Note: the PDK is modified. The flow below ran on ASAP7 with modified .lib files, in which the cells' delays, pin capacitances and power were randomly rescaled. The results are therefore not those of the original ASAP7. The other PDK files (.lef, .gds, wire RC) are unchanged.

===== config.mk =====
export PLATFORM = asap7
export DESIGN_NAME = cache_miss_controller
export DESIGN_NICKNAME = d
export VERILOG_FILES = /design/src/rtl/cache_miss_controller.sv
export SDC_FILE = /design/constraint.sdc
export NUM_CORES = 2
export LEC_CHECK = 0
export ABC_AREA = 1
export BUFFER_PORTS_ARGS = -buffer_cell BUFx4_ASAP7_75t_R
export CELL_PAD_IN_SITES_DETAIL_PLACEMENT = 1
export CELL_PAD_IN_SITES_GLOBAL_PLACEMENT = 2
export CORE_UTILIZATION = 42
export CORNER = TC
export DETAILED_ROUTE_END_ITERATION = 6
export PLACE_DENSITY_LB_ADDON = 0.1
export SYNTH_ARGS = -nofsm -noshare
export SYNTH_HDL_FRONTEND = slang
export SYNTH_SLANG_ARGS = --single-unit
export TC_NLDM_LIB_FILES = /design/modified/asap7sc7p5t_AO_RVT_TT_nldm_211120.lib /design/modified/asap7sc7p5t_INVBUF_RVT_TT_nldm_220122.lib /design/modified/asap7sc7p5t_OA_RVT_TT_nldm_211120.lib /design/modified/asap7sc7p5t_SIMPLE_RVT_TT_nldm_211120.lib /design/modified/asap7sc7p5t_SEQ_RVT_TT_nldm_220123.lib

===== constraint.sdc =====
# times in ps, capacitances in fF
create_clock -name clk -period 620 [get_ports clk]
set_clock_uncertainty 15 [all_clocks]
set_input_delay 124 -clock clk [delete_from_list [all_inputs] [get_ports clk]]
set_output_delay 124 -clock clk [all_outputs]
set_load 1 [all_outputs]

===== src/rtl/cache_miss_controller.sv =====
// Miss/hit sequencer for a 4-way set-associative cache.
// Owns the per-set tree PLRU state; the array owns tags/data/valid/dirty.
module cache_miss_controller #(
  parameter int CACHE_LINES     = 256,
  parameter int LINE_SIZE_BYTES = 64,
  parameter int ADDRESS_WIDTH   = 32,
  parameter int WAYS            = 4,
  localparam int INDEX_WIDTH    = $clog2(CACHE_LINES),
  localparam int OFFSET_WIDTH   = $clog2(LINE_SIZE_BYTES),
  localparam int TAG_BITS       = ADDRESS_WIDTH - INDEX_WIDTH
                                  - OFFSET_WIDTH,
  localparam int LINE_WIDTH     = ADDRESS_WIDTH - OFFSET_WIDTH
) (
  input  logic                     clk,
  input  logic                     rst,
  input  logic                     i_req_valid,
  output logic                     o_req_ready,
  input  logic [ADDRESS_WIDTH-1:0] i_req_addr,
  input  logic                     i_req_we,
  output logic                     o_resp_valid,
  output logic                     o_resp_hit,
  output logic                     o_lookup_en,
  output logic [INDEX_WIDTH-1:0]   o_lookup_index,
  input  logic [WAYS-1:0]          i_way_hit,
  input  logic [WAYS-1:0]          i_way_valid,
  input  logic [WAYS-1:0]          i_way_dirty,
  input  logic [TAG_BITS-1:0]      i_victim_tag,
  output logic [WAYS-1:0]          o_way_sel,
  output logic                     o_dirty_set,
  output logic                     o_fill_en,
  output logic                     o_mem_req_valid,
  input  logic                     i_mem_req_ready,
  output logic                     o_mem_we,
  output logic [ADDRESS_WIDTH-1:0] o_mem_addr,
  input  logic                     i_mem_resp_valid
);

  typedef enum logic [2:0] {
    S_IDLE,
    S_LOOKUP,
    S_WB_REQ,
    S_WB_WAIT,
    S_RF_REQ,
    S_RF_WAIT,
    S_FILL,
    S_RESP
  } state_e;

  state_e                state_q, state_d;
  logic [LINE_WIDTH-1:0] line_q, line_d;
  logic                  we_q, we_d;
  logic                  hit_q, hit_d;
  logic [WAYS-1:0]       victim_q, victim_d;
  logic [2:0]            plru_q [CACHE_LINES];
  logic [2:0]            plru_d [CACHE_LINES];

  logic [INDEX_WIDTH-1:0] index;
  logic [TAG_BITS-1:0]    tag;
  logic [2:0]             plru_cur;
  logic [WAYS-1:0]        hit_oh;
  logic [WAYS-1:0]        inv_oh;
  logic [WAYS-1:0]        plru_vic;
  logic [WAYS-1:0]        miss_vic;
  logic                   vic_dirty;
  logic                   unused_offset;

  assign unused_offset = ^i_req_addr[OFFSET_WIDTH-1:0];

  function automatic logic [WAYS-1:0] lowest_oh(
    input logic [WAYS-1:0] v
  );
    logic [WAYS-1:0] r;
    r = '0;
    if (v[0])      r[0] = 1'b1;
    else if (v[1]) r[1] = 1'b1;
    else if (v[2]) r[2] = 1'b1;
    else if (v[3]) r[3] = 1'b1;
    return r;
  endfunction

  // Point the tree away from the way just touched.
  function automatic logic [2:0] plru_touch(
    input logic [2:0]      p,
    input logic [WAYS-1:0] w
  );
    logic [2:0] n;
    n = p;
    if (w[0] | w[1]) begin
      n[0] = 1'b1;
      n[1] = w[0];
    end else begin
      n[0] = 1'b0;
      n[2] = w[2];
    end
    return n;
  endfunction

  assign index    = line_q[INDEX_WIDTH-1:0];
  assign tag      = line_q[LINE_WIDTH-1:INDEX_WIDTH];
  assign plru_cur = plru_q[index];
  assign hit_oh   = lowest_oh(i_way_hit);
  assign inv_oh   = lowest_oh(~i_way_valid);

  always_comb begin
    plru_vic = '0;
    if (!plru_cur[0]) begin
      if (plru_cur[1]) plru_vic[1] = 1'b1;
      else             plru_vic[0] = 1'b1;
    end else begin
      if (plru_cur[2]) plru_vic[3] = 1'b1;
      else             plru_vic[2] = 1'b1;
    end
  end

  assign miss_vic  = (&i_way_valid) ? plru_vic : inv_oh;
  assign vic_dirty = |(miss_vic & i_way_valid & i_way_dirty);

  always_comb begin
    state_d         = state_q;
    line_d          = line_q;
    we_d            = we_q;
    hit_d           = hit_q;
    victim_d        = victim_q;
    plru_d          = plru_q;
    o_req_ready     = 1'b0;
    o_resp_valid    = 1'b0;
    o_resp_hit      = 1'b0;
    o_lookup_en     = 1'b0;
    o_lookup_index  = index;
    o_way_sel       = '0;
    o_dirty_set     = 1'b0;
    o_fill_en       = 1'b0;
    o_mem_req_valid = 1'b0;
    o_mem_we        = 1'b0;
    o_mem_addr      = '0;
    unique case (state_q)
      S_IDLE: begin
        o_req_ready    = 1'b1;
        o_lookup_index = '0;
        if (i_req_valid) begin
          line_d  = i_req_addr[ADDRESS_WIDTH-1:OFFSET_WIDTH];
          we_d    = i_req_we;
          state_d = S_LOOKUP;
        end
      end
      S_LOOKUP: begin
        o_lookup_en = 1'b1;
        if (|i_way_hit) begin
          o_way_sel     = hit_oh;
          o_dirty_set   = we_q;
          plru_d[index] = plru_touch(plru_cur, hit_oh);
          hit_d         = 1'b1;
          state_d       = S_RESP;
        end else begin
          victim_d = miss_vic;
          hit_d    = 1'b0;
          state_d  = vic_dirty ? S_WB_REQ : S_RF_REQ;
        end
      end
      S_WB_REQ: begin
        o_mem_req_valid = 1'b1;
        o_mem_we        = 1'b1;
        o_way_sel       = victim_q;
        o_mem_addr      = {i_victim_tag, index,
                           {OFFSET_WIDTH{1'b0}}};
        if (i_mem_req_ready) state_d = S_WB_WAIT;
      end
      S_WB_WAIT: begin
        if (i_mem_resp_valid) state_d = S_RF_REQ;
      end
      S_RF_REQ: begin
        o_mem_req_valid = 1'b1;
        o_mem_addr      = {tag, index, {OFFSET_WIDTH{1'b0}}};
        if (i_mem_req_ready) state_d = S_RF_WAIT;
      end
      S_RF_WAIT: begin
        if (i_mem_resp_valid) state_d = S_FILL;
      end
      S_FILL: begin
        o_fill_en     = 1'b1;
        o_way_sel     = victim_q;
        o_dirty_set   = we_q;
        plru_d[index] = plru_touch(plru_cur, victim_q);
        state_d       = S_RESP;
      end
      S_RESP: begin
        o_resp_valid = 1'b1;
        o_resp_hit   = hit_q;
        state_d      = S_IDLE;
      end
      default: state_d = S_IDLE;
    endcase
    // Outputs stay quiet while reset is asserted.
    if (rst) begin
      o_req_ready     = 1'b0;
      o_resp_valid    = 1'b0;
      o_resp_hit      = 1'b0;
      o_lookup_en     = 1'b0;
      o_lookup_index  = '0;
      o_way_sel       = '0;
      o_dirty_set     = 1'b0;
      o_fill_en       = 1'b0;
      o_mem_req_valid = 1'b0;
      o_mem_we        = 1'b0;
      o_mem_addr      = '0;
    end
  end

  always_ff @(posedge clk) begin
    if (rst) begin
      state_q  <= S_IDLE;
      line_q   <= '0;
      we_q     <= 1'b0;
      hit_q    <= 1'b0;
      victim_q <= '0;
      for (int i = 0; i < CACHE_LINES; i++) begin
        plru_q[i] <= '0;
      end
    end else begin
      state_q  <= state_d;
      line_q   <= line_d;
      we_q     <= we_d;
      hit_q    <= hit_d;
      victim_q <= victim_d;
      plru_q   <= plru_d;
    end
  end

  a_hit_onehot: assert property (
    @(posedge clk) disable iff (rst)
    (state_q == S_LOOKUP) |-> $onehot0(i_way_hit)
  );

endmodule


===== asap7_excerpts/config.mk =====
# Excerpt of asap7/config.mk
# The design's config.mk overrides what is set with ?=.
export DONT_USE_CELLS          = *x1p*_ASAP7* *xp*_ASAP7*
export DONT_USE_CELLS          += SDF* ICG*
export MIN_ROUTING_LAYER       ?= M2
export MIN_CLK_ROUTING_LAYER   ?= M4
export MAX_ROUTING_LAYER       ?= M7

===== asap7_excerpts/tech.lef =====
# Excerpt of asap7/lef/asap7_tech_1x_201209.lef
LAYER M2
  TYPE ROUTING ;
  DIRECTION HORIZONTAL ;
  WIDTH 0.018 ;
  PITCH 0.045 0.036 ;
END M2
LAYER M3
  TYPE ROUTING ;
  DIRECTION VERTICAL ;
  PITCH 0.036 ;
  WIDTH 0.018 ;
END M3
LAYER M4
  TYPE ROUTING ;
  DIRECTION HORIZONTAL ;
  PITCH 0.048 ;
  WIDTH 0.024 ;
END M4
LAYER M5
  TYPE ROUTING ;
  DIRECTION VERTICAL ;
  PITCH 0.048 ;
  WIDTH 0.024 ;
END M5
LAYER M6
  TYPE ROUTING ;
  DIRECTION HORIZONTAL ;
  PITCH 0.064 ;
  WIDTH 0.032 ;
END M6
LAYER M7
  TYPE ROUTING ;
  DIRECTION VERTICAL ;
  PITCH 0.064 ;
  WIDTH 0.032 ;
  TYPE ROUTING ;
  DIRECTION VERTICAL ;
END M7
# Excerpt of asap7/lef/asap7sc7p5t_28_R_1x_220121a.lef
SITE asap7sc7p5t
  CLASS CORE ;
  SIZE 0.054 BY 0.270 ;
END asap7sc7p5t

===== asap7_excerpts/setRC.tcl =====
# Excerpt of asap7/setRC.tcl
# kohm/um and fF/um, for estimates until the routed wires are extracted.
set_layer_rc -layer M2 -resistance 4.62311E-02 -capacitance 1.84542E-01
set_layer_rc -layer M3 -resistance 3.63251E-02 -capacitance 1.53955E-01
set_layer_rc -layer M4 -resistance 2.03083E-02 -capacitance 1.89434E-01
set_layer_rc -layer M5 -resistance 1.93005E-02 -capacitance 1.71593E-01
set_layer_rc -layer M6 -resistance 1.18619E-02 -capacitance 1.76146E-01
set_layer_rc -layer M7 -resistance 1.25311E-02 -capacitance 1.47030E-01
set_wire_rc -signal -resistance 3.23151E-02 -capacitance 1.73323E-01
set_wire_rc -clock -resistance 5.13971E-02 -capacitance 1.44549E-01

===== asap7_excerpts/modified/cells.lib =====
/* modified .lib: these are not the original PDK's values */
/* An excerpt, not the whole library; the values are the modified ones that the flow read. It holds,
   for a selection of cell families, the type with the most total area after synthesis. It also
   covers part of the worst setup path after synthesis. Some of that path's arcs have their delay
   table, with only the index points near the path's slews and loads. Further tables are examples,
   with their first few index points only. All files have the units and conditions of the first.
   Other cells, attributes and tables are omitted. */
/* /design/modified/asap7sc7p5t_AO_RVT_TT_nldm_211120.lib (modified) */
library (asap7sc7p5t_AO_RVT_TT_nldm_211120) {
  delay_model : table_lookup;
  capacitive_load_unit (1,ff);
  leakage_power_unit : "1pW";
  time_unit : "1ps";
  voltage_unit : "1V";
  nom_voltage : 0.7;
  lu_table_template (delay_template_7x7_x1) {
    variable_1 : input_net_transition;
    variable_2 : total_output_net_capacitance;
  }
  power_lut_template (power_template_7x7_x1) {
    variable_1 : input_transition_time;
    variable_2 : total_output_net_capacitance;
  }
  cell (AOI21x1_ASAP7_75t_R) {
    area : 0.11664;
    leakage_power () {
      value : 87.6017;
    }
    pin (Y) {
      direction : output;
      function : "(!A1 * !B) + (!A2 * !B)";
      timing () {
        related_pin : "A1";
        timing_sense : negative_unate;
        timing_type : combinational;
        cell_rise (delay_template_7x7_x1) {
          index_1 ("5, 10, 20");
          index_2 ("0.36, 0.72");
          values ( \
            "9.04639, 10.7382", \
            "10.4272, 12.103", \
            "12.4875, 14.5048" \
          );
        }
      }
      internal_power () {
        related_pin : "B";
        when : "(!A1 * !A2)";
        rise_power (power_template_7x7_x1) {
          index_1 ("5, 10, 20");
          index_2 ("0.36, 0.72, 1.44");
          values ( \
            "0.134438, 0.13653, 0.139083", \
            "0.131393, 0.133995, 0.136349", \
            "0.131255, 0.131222, 0.132039" \
          );
        }
      }
    }
    pin (A1) {
      direction : input;
      capacitance : 0.81214;
    }
    pin (A2) {
      direction : input;
      capacitance : 0.703201;
    }
    pin (B) {
      direction : input;
      capacitance : 0.82809;
    }
  }
}
/* /design/modified/asap7sc7p5t_INVBUF_RVT_TT_nldm_220122.lib (modified) */
library (asap7sc7p5t_INVBUF_RVT_TT_nldm_211120) {
  lu_table_template (delay_template_7x7_x1) {
    variable_1 : input_net_transition;
    variable_2 : total_output_net_capacitance;
  }
  cell (BUFx2_ASAP7_75t_R) {
    area : 0.0729;
    leakage_power () {
      value : 94.1339;
    }
    pin (Y) {
      direction : output;
      function : "A";
      timing () {
        related_pin : "A";
        timing_sense : positive_unate;
        timing_type : combinational;
        cell_rise (delay_template_7x7_x1) {
          index_1 ("20, 40");
          index_2 ("1.44, 2.88, 5.76, 11.52");
          values ( \
            "23.3181, 26.7908, 33.1119, 45.1919", \
            "29.0106, 32.592, 38.979, 51.1107" \
          );
        }
      }
    }
    pin (A) {
      direction : input;
      capacitance : 0.368653;
    }
  }
  cell (INVx1_ASAP7_75t_R) {
    area : 0.04374;
    leakage_power () {
      value : 60.3674;
    }
    pin (Y) {
      direction : output;
      function : "!A";
      timing () {
        related_pin : "A";
        timing_sense : negative_unate;
        timing_type : combinational;
        cell_rise (delay_template_7x7_x1) {
          index_1 ("5, 10, 20");
          index_2 ("1.44, 2.88, 5.76");
          values ( \
            "11.5143, 18.2233, 31.5615", \
            "13.5906, 20.2561, 33.6235", \
            "17.8643, 24.7626, 37.9753" \
          );
        }
      }
    }
    pin (A) {
      direction : input;
      capacitance : 0.607529;
    }
  }
}
/* /design/modified/asap7sc7p5t_OA_RVT_TT_nldm_211120.lib (modified) */
library (asap7sc7p5t_OA_RVT_TT_nldm_211120) {
  lu_table_template (delay_template_7x7_x1) {
    variable_1 : input_net_transition;
    variable_2 : total_output_net_capacitance;
  }
  cell (OA21x2_ASAP7_75t_R) {
    area : 0.10206;
    leakage_power () {
      value : 120.919;
    }
    pin (Y) {
      direction : output;
      function : "(A1 * B) + (A2 * B)";
      timing () {
        related_pin : "A1";
        timing_sense : positive_unate;
        timing_type : combinational;
        cell_rise (delay_template_7x7_x1) {
          index_1 ("5, 10");
          index_2 ("1.44, 2.88");
          values ( \
            "25.0315, 29.4081", \
            "26.8364, 31.21" \
          );
        }
      }
    }
    pin (A1) {
      direction : input;
      capacitance : 0.504762;
    }
    pin (A2) {
      direction : input;
      capacitance : 0.532251;
    }
    pin (B) {
      direction : input;
      capacitance : 0.521115;
    }
  }
}
/* /design/modified/asap7sc7p5t_SIMPLE_RVT_TT_nldm_211120.lib (modified) */
library (asap7sc7p5t_SIMPLE_RVT_TT_nldm_211120) {
  lu_table_template (delay_template_7x7_x1) {
    variable_1 : input_net_transition;
    variable_2 : total_output_net_capacitance;
  }
  power_lut_template (power_template_7x7_x1) {
    variable_1 : input_transition_time;
    variable_2 : total_output_net_capacitance;
  }
  cell (AND2x2_ASAP7_75t_R) {
    area : 0.08748;
    pin (Y) {
      direction : output;
      function : "(A * B)";
      timing () {
        related_pin : "B";
        timing_sense : positive_unate;
        timing_type : combinational;
        cell_fall (delay_template_7x7_x1) {
          index_1 ("10, 20, 40");
          index_2 ("1.44, 2.88");
          values ( \
            "20.6979, 23.8095", \
            "24.3725, 27.4639", \
            "30.8326, 34.0313" \
          );
        }
      }
    }
    pin (A) {
      direction : input;
      capacitance : 0.478493;
    }
    pin (B) {
      direction : input;
      capacitance : 0.521059;
    }
  }
  cell (AND3x1_ASAP7_75t_R) {
    area : 0.08748;
    leakage_power () {
      value : 106.806;
    }
    pin (Y) {
      direction : output;
      function : "(A * B * C)";
      timing () {
        related_pin : "A";
        timing_sense : positive_unate;
        timing_type : combinational;
        cell_rise (delay_template_7x7_x1) {
          index_1 ("20, 40");
          index_2 ("0.72, 1.44");
          values ( \
            "26.0651, 29.7847", \
            "30.938, 34.7693" \
          );
        }
      }
    }
    pin (A) {
      direction : input;
      capacitance : 0.583857;
    }
    pin (B) {
      direction : input;
      capacitance : 0.547485;
    }
    pin (C) {
      direction : input;
      capacitance : 0.546767;
    }
  }
  cell (NAND2x1_ASAP7_75t_R) {
    area : 0.08748;
    leakage_power () {
      value : 98.5343;
    }
    pin (Y) {
      direction : output;
      function : "(!A) + (!B)";
      timing () {
        related_pin : "A";
        timing_sense : negative_unate;
        timing_type : combinational;
        cell_rise (delay_template_7x7_x1) {
          index_1 ("5, 10, 20");
          index_2 ("0.72, 1.44, 2.88");
          values ( \
            "8.82053, 11.3401, 16.2544", \
            "10.2786, 12.8809, 17.7788", \
            "13.3881, 15.9413, 20.8999" \
          );
        }
      }
      internal_power () {
        related_pin : "B";
        rise_power (power_template_7x7_x1) {
          index_1 ("5, 10, 20");
          index_2 ("0.72, 1.44, 2.88");
          values ( \
            "0.112459, 0.116933, 0.120556", \
            "0.108035, 0.11154, 0.115594", \
            "0.103658, 0.106325, 0.110365" \
          );
        }
      }
    }
    pin (A) {
      direction : input;
      capacitance : 0.950576;
    }
    pin (B) {
      direction : input;
      capacitance : 0.950718;
    }
  }
  cell (NOR2x1_ASAP7_75t_R) {
    area : 0.08748;
    leakage_power () {
      value : 88.6278;
    }
    pin (Y) {
      direction : output;
      function : "(!A * !B)";
      timing () {
        related_pin : "B";
        timing_sense : negative_unate;
        timing_type : combinational;
        cell_fall (delay_template_7x7_x1) {
          index_1 ("20, 40");
          index_2 ("1.44, 2.88");
          values ( \
            "22.1028, 29.6018", \
            "29.1659, 39.0444" \
          );
        }
      }
    }
    pin (A) {
      direction : input;
      capacitance : 0.921251;
    }
    pin (B) {
      direction : input;
      capacitance : 0.935806;
    }
  }
  cell (OR3x1_ASAP7_75t_R) {
    area : 0.08748;
    leakage_power () {
      value : 93.8472;
    }
    pin (Y) {
      direction : output;
      function : "(A) + (B) + (C)";
      timing () {
        related_pin : "A";
        timing_sense : positive_unate;
        timing_type : combinational;
        cell_fall (delay_template_7x7_x1) {
          index_1 ("10, 20, 40");
          index_2 ("0.72, 1.44, 2.88");
          values ( \
            "24.9106, 28.2546, 33.7611", \
            "27.58, 30.9159, 36.4157", \
            "32.6691, 36.0805, 41.6397" \
          );
        }
      }
      timing () {
        related_pin : "C";
        timing_sense : positive_unate;
        timing_type : combinational;
        cell_rise (delay_template_7x7_x1) {
          index_1 ("5, 10");
          index_2 ("0.72, 1.44, 2.88");
          values ( \
            "13.2574, 16.1502, 21.6128", \
            "14.8929, 17.8179, 23.289" \
          );
        }
      }
    }
    pin (A) {
      direction : input;
      capacitance : 0.514613;
    }
    pin (B) {
      direction : input;
      capacitance : 0.481164;
    }
    pin (C) {
      direction : input;
      capacitance : 0.481413;
    }
  }
  cell (TIELOx1_ASAP7_75t_R) {
    area : 0.04374;
    leakage_power () {
      value : 1.15891;
    }
    pin (L) {
      direction : output;
      function : "0";
    }
  }
}
/* /design/modified/asap7sc7p5t_SEQ_RVT_TT_nldm_220123.lib (modified) */
library (asap7sc7p5t_SEQ_RVT_TT_nldm_220123) {
  lu_table_template (delay_template_7x7) {
    variable_1 : input_net_transition;
    variable_2 : total_output_net_capacitance;
  }
  power_lut_template (passive_power_template_7x1) {
    variable_1 : input_transition_time;
  }
  cell (DFFHQNx1_ASAP7_75t_R) {
    area : 0.2916;
    leakage_power () {
      value : 277.982;
    }
    pin (QN) {
      direction : output;
      function : "IQN";
      timing () {
        related_pin : "CLK";
        timing_sense : non_unate;
        timing_type : rising_edge;
        cell_rise (delay_template_7x7) {
          index_1 ("5, 10, 20");
          index_2 ("0.72, 1.44");
          values ( \
            "45.479, 50.2057", \
            "47.153, 51.885", \
            "50.3135, 55.0469" \
          );
        }
      }
    }
    pin (CLK) {
      direction : input;
      capacitance : 0.394031;
      internal_power () {
        when : "(!D * !QN)";
        fall_power (passive_power_template_7x1) {
          index_1 ("5, 10, 20");
          values ( \
            "0.350041, 0.347947, 0.344349" \
          );
        }
      }
    }
    pin (D) {
      direction : input;
      capacitance : 0.463822;
    }
    ff (IQN,IQNN) {
      clocked_on : "CLK";
      next_state : "!D";
    }
  }
}

The following results are with the modified .lib, not the original.
# == Word level (Yosys, flattened, before mapping) ==
# Cells that the tools add are included.
# Widths: inputs -> output; s select.
# word_totals
register_bits,803
input_bits,68
output_inout_bits,52
elab_cells,373
# op_classes
n_lt_le_gt_ge,2
n_eq_ne,13
mux,78
n_bitwise,7
n_reduce_logical,12
# op_table
operator,count
$bwmux 768,2
$pmux 768 s2,1
$mux 768,1
$pmux 32 s2,1
$mux 1,46
$mux 3,12
$mux 32,1
$bmux 3 s8,1
$demux 3 s8,1
$pmux 3 s8,1
$mux 8,2
$eq 3x3->1 const B,4
$mux 4,3
$ne 2x2->1 const B,6
$ge 9x9->1 const B,1
$lt 9x1->1 const B,1
$not 8->9,1
$and 4x4->4,2
$mux 2,4
$pmux 4 s2,1
$reduce_or 4->1,2
$eq 3x2->1 const B,2
$reduce_and 2->1,3
$reduce_and 5->1,1
10 further kinds,12

# == Depth between registers and ports, before layout ==
# depth
word_depth,13
depth_mapped,22
ltp_nobuf,20

# == Least setup slack after synthesis ==
# No wires, ideal clock.
# synth_timing
path_type,input to output
start,input port i_way_hit[2]
end,output port o_dirty_set
arrival_time_ps,336.8
setup_slack_ps,144.2
path_stages,8
n_path_buf,2
path_cell_list,OR3x1 -> NOR2x1 -> OR3x1 -> AND2x2 -> INVx1 -> BUFx2 -> BUFx2 -> AND3x1
# synth_between
elab_chain_cells,4
# synth_rtl
element,line_no,text
start: declaration,24,"input logic [WAYS-1:0] i_way_hit,"
$reduce_or 4->1,148,if (|i_way_hit) begin
$mux 1,148,
$pmux 1 s2,136,unique case (state_q)
$mux 1,194,if (rst) begin
end: declaration,29,"output logic o_dirty_set,"
# No other way between the ends.

# == Final worst setup path ==
# layout_timing
start,register line_q[0]
end,register plru_q[541] (netlist name)
# layout_between
elab_chain_cells,10
# layout_rtl
element,line_no,text
start: declaration,50,"logic [LINE_WIDTH-1:0] line_q, line_d;"
start signal: assignment,221,line_q <= line_d;
$not 8->9 (not written as such) (*),"100, 151, 183",
$bmux 3 s8,100,assign plru_cur = plru_q[index];
$mux 3 (not written as such) (2 in a row),100,
$mux 1,88,if (w[0] | w[1]) begin
$mux 1,148,
$mux 1,136,
$bwmux 768,151,"plru_d[index] = plru_touch(plru_cur, hit_oh);"
$mux 768,148,
$pmux 768 s2 (*),136,
end signal: assignment,225,plru_q <= plru_d;
end: declaration,54,logic [2:0] plru_q [CACHE_LINES];
# Every way passes the cells marked *; elsewhere a longest branch is shown, timed or not. The select of a mux whose other input is x is not followed.
# A chain may end at the register's enable or synchronous reset.

# == The excerpt's cells in the synthesized netlist ==
# synth_cells_by_type
cell_type,count,total_area_um2
DFFHQNx1,803,234.155
AOI21x1,731,85.264
NAND2x1,685,59.924
OA21x2,517,52.765
INVx1,682,29.831
AND3x1,277,24.232
BUFx2,306,22.307
OR3x1,218,19.071
NOR2x1,29,2.537
AND2x2,17,1.487
TIELOx1,1,0.044
other types (20),1208,124.615
all cells,5474,656.231

# == Worst setup path after synthesis, arc by arc ==
# No wires, ideal clock.
# synth_path_start
path_type,input to output
input_arrival_ps,124.0
# synth_arcs
cell_type,arc,edge_in_out,input_transition_ps,load_cap_fF,cell_delay_ps,out_arrival_ps
OR3x1,C to Y,rise to rise,0.0,2.43,18.2,142.2
NOR2x1,B to Y,rise to fall,22.6,2.17,27.0,169.2
OR3x1,A to Y,fall to fall,30.0,1.47,33.6,202.9
AND2x2,B to Y,fall to fall,16.3,0.61,21.2,224.1
INVx1,A to Y,fall to rise,7.7,1.84,14.5,238.6
BUFx2,A to Y,rise to rise,21.9,5.19,32.4,271.0
BUFx2,A to Y,rise to rise,27.9,5.83,35.6,306.6
AND3x1,A to Y,rise to rise,30.9,1.00,30.2,336.8
# synth_capture
arrival_time_ps,336.8
t_required_ps,481.0
setup_slack_ps,144.2

The following results are with the modified .lib, not the original.
==> impl_metrics.json <==
{
  "cts_max_level": 2,
  "cap_viol_max_count": 0,
  "critPathKind": "flop to flop",
  "grt_overflow_total": 0,
  "cp_num_buf_inv": 6,
  "placed_cells": 5671,
  "wl_per_cell_microns": 3.13,
  "vias": 47300,
  "grt_use_m3_pct": 25.6,
  "synth-seq-cells": 803,
  "cp.required_ps": 696,
  "peakVddDrop_mv": 2.14,
  "hold_violations": 0,
  "avgSynthCellArea_sq_um": 0.120,
  "tightest_slew_ps": 259,
  "path_clk_slew_ps": 14,
  "first_pass_iters": 4,
  "die_h_microns": 41.5,
  "yosysSeqAreaShare_pct": 35.7,
  "slew_headroom_pct": 19.1,
  "hold_class": "input pin to flop",
  "slew_viol_final": 0,
  "drive_above_1_share_pct": 21.8,
  "cp.arrival_ps": 687,
  "cellPowerDensity_nw_per_um2": 4570,
  "initial_core_util_pct": 42.2,
  "drt_iter0_markers": 640,
  "die_x_microns": 41.5,
  "finalSetupViolations": 0,
  "grt_pass1_vias": 43100,
  "outcome": "finished, final reports clean",
  "io_pins": 120,
  "crit_fanout": 25,
  "start_kind": "flop",
  "ant_nets": 0,
  "grt.m4_usage_pct": 2.13,
  "clock_latency_ps": 110,
  "cp_top_family": "compound AO/OA/AOI/OAI gates",
  "cts_num_sinks": 803,
  "cts_buffer_depth": 3,
  "fin_total_pwr_mw": 3.16,
  "wl_microns": 18200,
  "globalRouteTotalUtil_pct": 12.4,
  "p_leak_nw": 640,
  "numPortBuffers": 107,
  "core-area_sq_um": 1560,
  "syn_to_final_growth_pct": 5.44,
  "layout.nets": 5459,
  "vias_per_cell": 8.14,
  "end_kind": "flop",
  "fmax_mhz": 1640,
  "whs_ps": 37.5,
  "fin_crit_ps": 611,
  "hpwl_microns": 11600,
  "busiest_layer": "M2",
  "min_period_over_period_pct": 98.6,
  "final_util_pct": 44.5,
  "gp_congestion": 0.562,
  "num_rows": 146,
  "critPathMaxStageDelay_ps": 81,
  "cp_slowest_cell": "DFFHQNx3",
  "tritoncts": "done",
  "syn_inst": 5474,
  "cts-root-buf": "BUFx8",
  "final_cells": 5805,
  "rsz0062_at_grt": "true",
  "yosysWarnings": 1,
  "diodes": 0,
  "ys_types": 31,
  "grt_max_degree": 148,
  "dieArea_sq_um": 1720,
  "cts_made_buffers": 60,
  "m2_usage_pct": 31.0,
  "fin_setup_tns_ps": 0,
  "syn_area_sq_um": 656,
  "drc": 0,
  "grt_pass1_wl_microns": 26200,
  "path_cells": "BUFx6f -> BUFx6f -> OR2x2 -> AOI21x1 -> OAI21x1 -> NAND2x1 -> OAI21x1 -> NAND2x1 -> OAI21x1 -> NAND2x1 -> INVx1 -> NAND2x2 -> INVx2 -> OA21x2 -> AO21x2 -> BUFx12f -> BUFx12f -> AOI21x1"
}
cell families after synthesis:
group                  share of synthesized area, %
buffers and inverters                          11.5
AOI/OAI and AO/OA                              34.0
other                                       0.00667
and+or+nand+nor                                18.8
DFF                                            35.7
cells in the final DEF, fill, tap and decap left out, drive strengths merged:
master     n
OAI21    258
NAND2    688
OR3      218
OA211     30
AOI211     1
OA21     517
BUF      406
OR4        1
AO21     524
AO32      23
CKINVDC    1
AOI21    731
OAI22     19
TIELO      6
AND2      17
NAND3      6
OR2      167
NOR2      31
DFFHQN   803
AND3     277
INV      715
final cells by class:
type	instances	area (sq um)
Tie cell	6	0.262
Fill cell	9969	864
Sequential cell	803	234
Timing Repair inverter	1	0.0875
Clock inverter	21	1.84
Inverter	694	30.9
Timing Repair Buffer	317	43.1
Tap cell	366	10.7
Clock buffer	89	24.0
Multi-Input combinational cell	3508	347
tightest hold or removal path, cell delays in order:
cell and delay, ps:
BUFx4 20, AO21x1 20, AOI21x1 9
state kept, by name (all words and copies together), names as in the netlist:
register,cells
plru_q,768
line_q,26
victim_q,4
state_q,3
hit_q,1
we_q,1
cell usage after synthesis:
| library cell | instances | area [sq um] |
|---|---|---|
| AND2x2 | 17 | 1.49 |
| AND3x1 | 277 | 24.2 |
| AO21x1 | 524 | 45.8 |
| AO32x1 | 23 | 2.68 |
| AOI211x1 | 1 | 0.175 |
| AOI21x1 | 731 | 85.3 |
| BUFx12f | 24 | 6.30 |
| BUFx2 | 306 | 22.3 |
| BUFx3 | 58 | 5.07 |
| BUFx4 | 6 | 0.612 |
| BUFx4f | 10 | 1.17 |
| BUFx5 | 3 | 0.350 |
| BUFx6f | 61 | 8.89 |
| DFFHQNx1 | 803 | 234 |
| INVx1 | 682 | 29.8 |
| INVx2 | 9 | 0.525 |
| INVx3 | 2 | 0.146 |
| INVx4 | 1 | 0.0875 |
| NAND2x1 | 685 | 59.9 |
| NAND2x2 | 3 | 0.437 |
| NAND3x1 | 6 | 0.962 |
| NOR2x1 | 29 | 2.54 |
| NOR2x2 | 2 | 0.292 |
| OA211x2 | 30 | 3.50 |
| OA21x2 | 517 | 52.8 |
| OAI21x1 | 258 | 30.1 |
| OAI22x1 | 19 | 2.77 |
| OR2x2 | 167 | 14.6 |
| OR3x1 | 218 | 19.1 |
| OR4x1 | 1 | 0.102 |
| TIELOx1 | 1 | 0.0437 |
path summary, 6_finish.rpt:
check                       from  cells after the start  slack (ps)          end
setup / recovery       line_q[0]                     18           9  plru_q[541]
hold / removal    i_way_valid[3]                      3          37  victim_q[3]
setup reg to reg       line_q[0]                     18           9  plru_q[541]
hold reg to reg      plru_q[638]                      2          49  plru_q[638]
stage by stage:
| step | worst slack, ps | cell area, sq um |
|---|---|---|
| after floorplan | 144 | 656 |
| after global placement | -8.83 | 661 |
| after detailed placement | -14.4 | 661 |
| after CTS | 9.15 | 687 |
| after global routing | -4.12 | 692 |
| final | 8.99 | 692 |
report_power, final:
group | total, mW | internal [mW] | leakage (nW) | switching (mW)
registers | 1.00 | 0.975 | 213 | 0.0275
logic | 1.11 | 0.229 | 399 | 0.885
clock network | 1.05 | 0.509 | 27.9 | 0.537
total | 3.16 | 1.71 | 640 | 1.45
layer usage:
metal / routed length (microns) / vias up / part of all wire, %
M1: - / 17800 / -
M2: 7950 / 27400 / 44
M3: 8870 / 1881 / 49
M4: 1200 / 131 / 6.6
M5: 168 / 0 / 0.92
M6: 0 / 0 / 0
M7: 0 / - / 0
what timing repair did:
action | CTS | global route
setup buffers | 3 | 12
resized for setup | 0 | 34
hold buffers | 0 | 0
pin swaps | 0 | 10
endpoints found under the setup margin | 175 | 312
gates cloned | 0 | 9
No activity file was read; power rests on OpenSTA's default activity.
